--- src/rtl/demux_striping_n.sv ---
// Round-robin demux: stripes valid input words across LANES output lanes, one word per lane.
// Define STRIPE_REALIGN_EN to restart at lane 0 after every idle cycle and drop partial stripes.
module demux_striping_n #(
    parameter int unsigned DATA_WIDTH = 32,
    parameter int unsigned LANES      = 4,
    parameter int unsigned CNT_WIDTH  = 8
) (
    input  logic                          clk,
    input  logic                          reset_L,
    input  logic [DATA_WIDTH-1:0]         data_in,
    input  logic                          valid_in,
    output logic [LANES*DATA_WIDTH-1:0]   data_out,
    output logic [LANES-1:0]              valid_out,
    output logic [$clog2(LANES)-1:0]      lane_ptr,
    output logic                          stripe_done,
    output logic [CNT_WIDTH-1:0]          stripe_count
);

    localparam int unsigned PTR_W = $clog2(LANES);
    localparam int unsigned BUS_W = LANES * DATA_WIDTH;
    localparam logic [PTR_W-1:0] LAST_LANE = PTR_W'(LANES - 1);

    logic [BUS_W-1:0]     data_q,  data_d;
    logic [LANES-1:0]     valid_q, valid_d;
    logic [PTR_W-1:0]     ptr_q,   ptr_d;
    logic                 done_q,  done_d;
    logic [CNT_WIDTH-1:0] cnt_q,   cnt_d;

    // Next state: write the pointed lane on a valid word; valid/done are single-cycle.
    always_comb begin
        data_d  = data_q;
        valid_d = '0;
        ptr_d   = ptr_q;
        done_d  = 1'b0;
        cnt_d   = cnt_q;
        for (int unsigned k = 0; k < LANES; k++) begin
            if (valid_in && (ptr_q == PTR_W'(k))) begin
                data_d[k*DATA_WIDTH +: DATA_WIDTH] = data_in;
                valid_d[k]                         = 1'b1;
            end
        end
        if (valid_in) begin
            // LANES is a power of two, so the natural overflow is the wrap to lane 0.
            ptr_d = ptr_q + PTR_W'(1);
            if (ptr_q == LAST_LANE) begin
                done_d = 1'b1;
                cnt_d  = cnt_q + CNT_WIDTH'(1);
            end
        end else begin
`ifdef STRIPE_REALIGN_EN
            ptr_d = '0;
`else
            ptr_d = ptr_q;
`endif
        end
    end

    always_ff @(posedge clk or negedge reset_L) begin
        if (!reset_L) begin
            data_q  <= '0;
            valid_q <= '0;
            ptr_q   <= '0;
            done_q  <= 1'b0;
            cnt_q   <= '0;
        end else begin
            data_q  <= data_d;
            valid_q <= valid_d;
            ptr_q   <= ptr_d;
            done_q  <= done_d;
            cnt_q   <= cnt_d;
        end
    end

    assign data_out     = data_q;
    assign valid_out    = valid_q;
    assign lane_ptr     = ptr_q;
    assign stripe_done  = done_q;
    assign stripe_count = cnt_q;

endmodule

--- config.mk ---
export PLATFORM = asap7
export DESIGN_NAME = demux_striping_n
export DESIGN_NICKNAME = d
export VERILOG_FILES = /design/src/rtl/demux_striping_n.sv
export SDC_FILE = /design/constraint.sdc
export NUM_CORES = 1
export LEC_CHECK = 0
export ABC_AREA = 1
export BUFFER_PORTS_ARGS = -buffer_cell BUFx2_ASAP7_75t_R
export CAP_MARGIN = 10
export CORE_UTILIZATION = 40
export CORNER = TC
export DETAILED_ROUTE_END_ITERATION = 8
export MAX_ROUTING_LAYER = M5
export PLACE_DENSITY = 0.64
export SLEW_MARGIN = 10
export SYNTH_ARGS = -nofsm -noshare
export SYNTH_HDL_FRONTEND = slang
export SYNTH_SLANG_ARGS = --single-unit
--- constraint.sdc ---
# times in ps, capacitances in fF
create_clock -name clk -period 380 [get_ports clk]
set_clock_uncertainty 20 [all_clocks]
set_input_delay 38 -clock clk [delete_from_list [all_inputs] [get_ports clk]]
set_output_delay 38 -clock clk [all_outputs]
set_load 2 [all_outputs]
## Word level (Yosys, flattened, before mapping)

Index checks and enable logic that the tools add are counted.

| storage, ports and cells | value |
|---|---|
| bits in writable memories | 0 |
| input bits | 35 |
| memories kept | 0 |
| bits in latches | 0 |
| register bits | 143 |
| logic and storage cells | 25 |
| memory bits (read-only) | 0 |

| operators by class | value |
|---|---|
| mux-type cells | 6 |
| div/mod/pow operators | 0 |
| order comparisons | 0 |
| add/subtract/negate cells | 2 |
| shift-type cells | 0 |
| equality and inequality tests | 3 |
| bitwise operators | 0 |
| reduce and logical (&&, ||, !) cells | 6 |
| multiply operators | 0 |

Operator list:

| cell | count |
|---|---|
| adder 8 x 1 -> 8 bit, second input constant | 1 |
| two-way mux 1 bit | 6 |
| == test 2 bit, second input constant | 2 |
| logical AND 1 bit | 4 |
| adder 2 x 1 -> 2 bit, second input constant | 1 |
| == test 2 x 1 -> 1 bit, second input constant | 1 |
| logical NOT 2 bit | 1 |
| AND reduction 2 bit | 1 |

## Logic depth before layout (Yosys ltp)

| logic depth | value |
|---|---|
| word-level depth | 3 |
| mapped depth | 7 |
| mapped depth without buffers | 5 |

## Least setup slack after synthesis

OpenSTA, ideal clock, no wires.

| timing path | value |
|---|---|
| path type | flip-flop to flip-flop |
| start | register ptr_q[0], in the netlist lane_ptr[0] |
| end | register data_q[68], in the netlist data_out[68] |
| slack | 130.3 ps |
| arrival time | 210.9 ps |
| cell stages (with the launch flop) | 7 |
| data required time | 341.2 ps |
| clock period less this slack | 249.7 ps |
| cells stage by stage | DFFASRHQNx1 -> INVx3 -> OR3x1 -> BUFx6f -> BUFx12f -> NAND2x1 -> OA21x2 |

| between the ends | value |
|---|---|
| cells in the longest elaborated chain, start to end | 2 |

Ends and longest elaborated chain:

| what | RTL line | RTL |
|---|---|---|
| from (decl) | 25 | `logic [PTR_W-1:0] ptr_q, ptr_d;` |
| from (signal assigned) | 68 | `ptr_q <= ptr_d;` |
| == test 2 bit | 37 | `if (valid_in && (ptr_q == PTR_W'(k))) begin` |
| logical AND 1 bit | 37 |  |
| to (signal assigned) | 66 | `data_q <= data_d;` |
| to (decl) | 23 | `logic [BUS_W-1:0] data_q, data_d;` |

Every way passes these cells.
A chain may end at the register's enable or synchronous reset.

## Worst setup path after layout

| timing path | value |
|---|---|
| start | register ptr_q[1], in the netlist lane_ptr[1] |
| end | register data_q[111], in the netlist data_out[111] |

Same word-level chain as after synthesis.

==> impl_metrics.py <==
metrics = {
    "status": {
        "status": "completed",
    },
    "power": {
        "powerDensity_nw_per_um2": 19200,
        "leakagePower_nw": 80.8,
        "irDropWorstVdd_uv": 5430,
    },
    "worst_setup_path": {
        "endpoint_kind": "flop",
        "cp.required_ps": 436,
        "critPathKind": "flop to flop",
        "crit_path_start_kind": "flop",
        "arrival_ps": 374,
        "cp_max_fo": 24,
    },
    "cts": {
        "post-cts-setup-buffers": 0,
        "worstSkewPairLatency_ps": 83,
        "cts-root-buf": "BUFx4",
        "htreeDepth": 4,
        "clock-sinks": 142,
        "numCtsBuffers": 17,
        "cts_tree": "done",
        "clk_pin_slew_ps": 17,
        "cts_max_path_buffers": 2,
    },
    "synth": {
        "syn_area_sq_um": 90.4,
        "synthArstFlopShare": 1.00,
        "synth_area_per_cell_sq_um": 0.148,
        "ys_warn_count": 1,
        "ys_types": 23,
        "ys_top_cells_by_area": "DFFASRHQNx1 (60%), NOR2x1 (10%), AO21x1 (9.4%)",
        "synthCells": 611,
        "seq_area_frac_synth": 0.596,
        "yosys.area.top_type_share": 0.596,
        "ys.flop_type": "DFFASRHQNx1",
        "yosysTopAreaCell": "DFFASRHQNx1",
        "synth-seq-cells": 142,
    },
    "placement": {
        "place.gp.congestion": 0.561,
        "place_hpwl_microns": 1300,
        "dp.cells": 1021,
        "io_buffers": 177,
    },
    "timing": {
        "fmax_ghz": 3.14,
        "rsz0062_at_grt": "false",
        "slew_violations": 0,
        "setup_tns_ps": 0,
        "min_period_over_period": 0.838,
        "slew_headroom": 0.344,
        "whs_ps": 10.5,
        "hold_viol": 0,
        "worstMarginPinSlew_ps": 210,
        "post-route-min-period_ps": 318,
        "finalSetupViolCount": 0,
    },
    "detailed_routing": {
        "wirelength_microns": 1950,
        "via_per_inst": 5.54,
        "firstDrtPassIters": 4,
        "drtIter0Drc": 117,
        "drc": 0,
        "vias": 6572,
        "wl_m3_microns": 925,
        "ant_nets": 0,
        "wire_per_inst_microns": 1.64,
        "m4_length_microns": 171,
        "wl_m2_microns": 752,
    },
    "floorplan": {
        "die-area_sq_um": 290,
        "die_w_microns": 17.0,
        "fp-row-count": 55,
        "io_pins": 178,
        "start_util": 0.407,
        "core_sq_um": 222,
        "die_h_microns": 17.0,
    },
    "final_layout": {
        "syn2layout_area_growth_pct": 39.3,
        "final_cell_count_no_fill": 1187,
        "fillerInstances": 1194,
        "drive_gt1_frac": 0.370,
        "nets": 1099,
        "n_antenna_cell": 0,
    },
    "global_route": {
        "grt.overflow.total": 0,
        "grt_max_degree": 53,
        "grt_util_all_layers": 0.110,
        "grt_pass1_wl_microns": 3120,
        "first_global_vias": 6467,
    },
    "job": {
        "maxCapViolations": 0,
    },
    "hold_path": {
        "min_path_type": "primary input to flop",
    },
}
[through the flow]
stage	cell area [sq um]	setup WS, ps	util	power [mW]
after CTS	126	66.4	0.567	2.43
after detailed placement	111	87.0	0.500	1.93
final	126	61.7	0.567	2.42
after global placement	111	91.6	0.500	1.92
after global routing	126	52.2	0.567	2.51
after floorplan	96.5	130	-	1.62
[final timing paths]
kind / to / slack, ps / cells after the start / start
worst max register to register: data_out[111] / 62 / 5 / lane_ptr[1]
min in group asynchronous: data_out[127] / 12 / 5 / reset_L
worst min-delay path: data_out[25] / 11 / 5 / data_in[25]
worst min register to register: stripe_count[5] / 43 / 1 / stripe_count[5]
worst max-delay path: data_out[111] / 62 / 5 / lane_ptr[1]
max in group asynchronous: data_out[6] / 239 / 5 / reset_L
[cells by family after synthesis]
family	after synthesis	synth area share
flops	142	0.596
buf+inv	175	0.104
xor+xnor	6	0.0106
simple gates	154	0.155
other cells	1	0.000484
compound gates	133	0.135
[timing repair]
action / 4_1_cts / 5_1_grt
hold buffers: 134 / 0
gates resized for setup: 0 / 0
endpoints found under the hold margin: 177 / 0
[per-layer routing]
| layer | global-route usage | vias up | share of wire |
|---|---|---|---|
| M5 | 0.0289 | 0 | 0.050 |
| M6 | - | 0 | 0 |
| M1 | - | 2573 | - |
| M7 | - | - | 0 |
| M2 | 0.191 | 3528 | 0.39 |
| M4 | 0.0322 | 118 | 0.088 |
| M3 | 0.164 | 353 | 0.47 |
[cell type report]
cell class | count | area, sq um | share of cell area
Clock inverter | 7 | 0.598 | 0.00475
Tie cell | 142 | 6.21 | 0.0493
Inverter | 146 | 6.44 | 0.0512
Clock buffer | 25 | 4.55 | 0.0361
Sequential cell | 142 | 53.8 | 0.428
Tap cell | 110 | 3.21 | 0.0255
Multi-Input combinational cell | 293 | 27.1 | 0.216
Timing Repair Buffer | 322 | 23.9 | 0.190
[registers in the layout, summed over array words and instances (netlist names)]
signal        cells
lane_ptr          2
stripe_count      8
data_out        128
stripe_done       1
valid_out         3
[Yosys cell counts, drive strengths merged, types with 2 or more instances]
cell type / count
NOR2: 105
BUF: 29
INV: 146
AO21: 97
NAND2: 40
DFFASRHQN: 142
XOR2: 5
NOR3: 3
OA21: 33
NAND3: 3
AOI21: 2
[worst max-delay path, cell delays in order (launching register included)]
cell	delay, ps
DFFASRHQNx1	81
NOR3x1	73
BUFx3	63
NOR2x1	20
AO21x1	25
BUFx2	19
[power breakdown]
group / leakage, nW / total [mW] / switching [mW] / internal (mW)
combinational: 48.6 / 1.08 / 0.528 / 0.554
sequential: 24.9 / 0.913 / 0.166 / 0.747
clock: 7.32 / 0.424 / 0.174 / 0.250
total: 80.8 / 2.42 / 0.869 / 1.55
[layout by cell type (no fill, tap or decap), drive strengths merged]
| master | n |
|---|---|
| AO21 | 97 |
| OR3 | 1 |
| NAND2 | 40 |
| XNOR2 | 1 |
| TIEHI | 142 |
| DFFASRHQN | 142 |
| INV | 153 |
| AND3 | 1 |
| OA21 | 33 |
| BUF | 347 |
| XOR2 | 5 |
| NAND3 | 3 |
| AND2 | 1 |
| NOR3 | 3 |
| NOR2 | 105 |
| OAI21 | 1 |
| AOI21 | 2 |
Note: power is estimated with default switching activity, not from simulation.
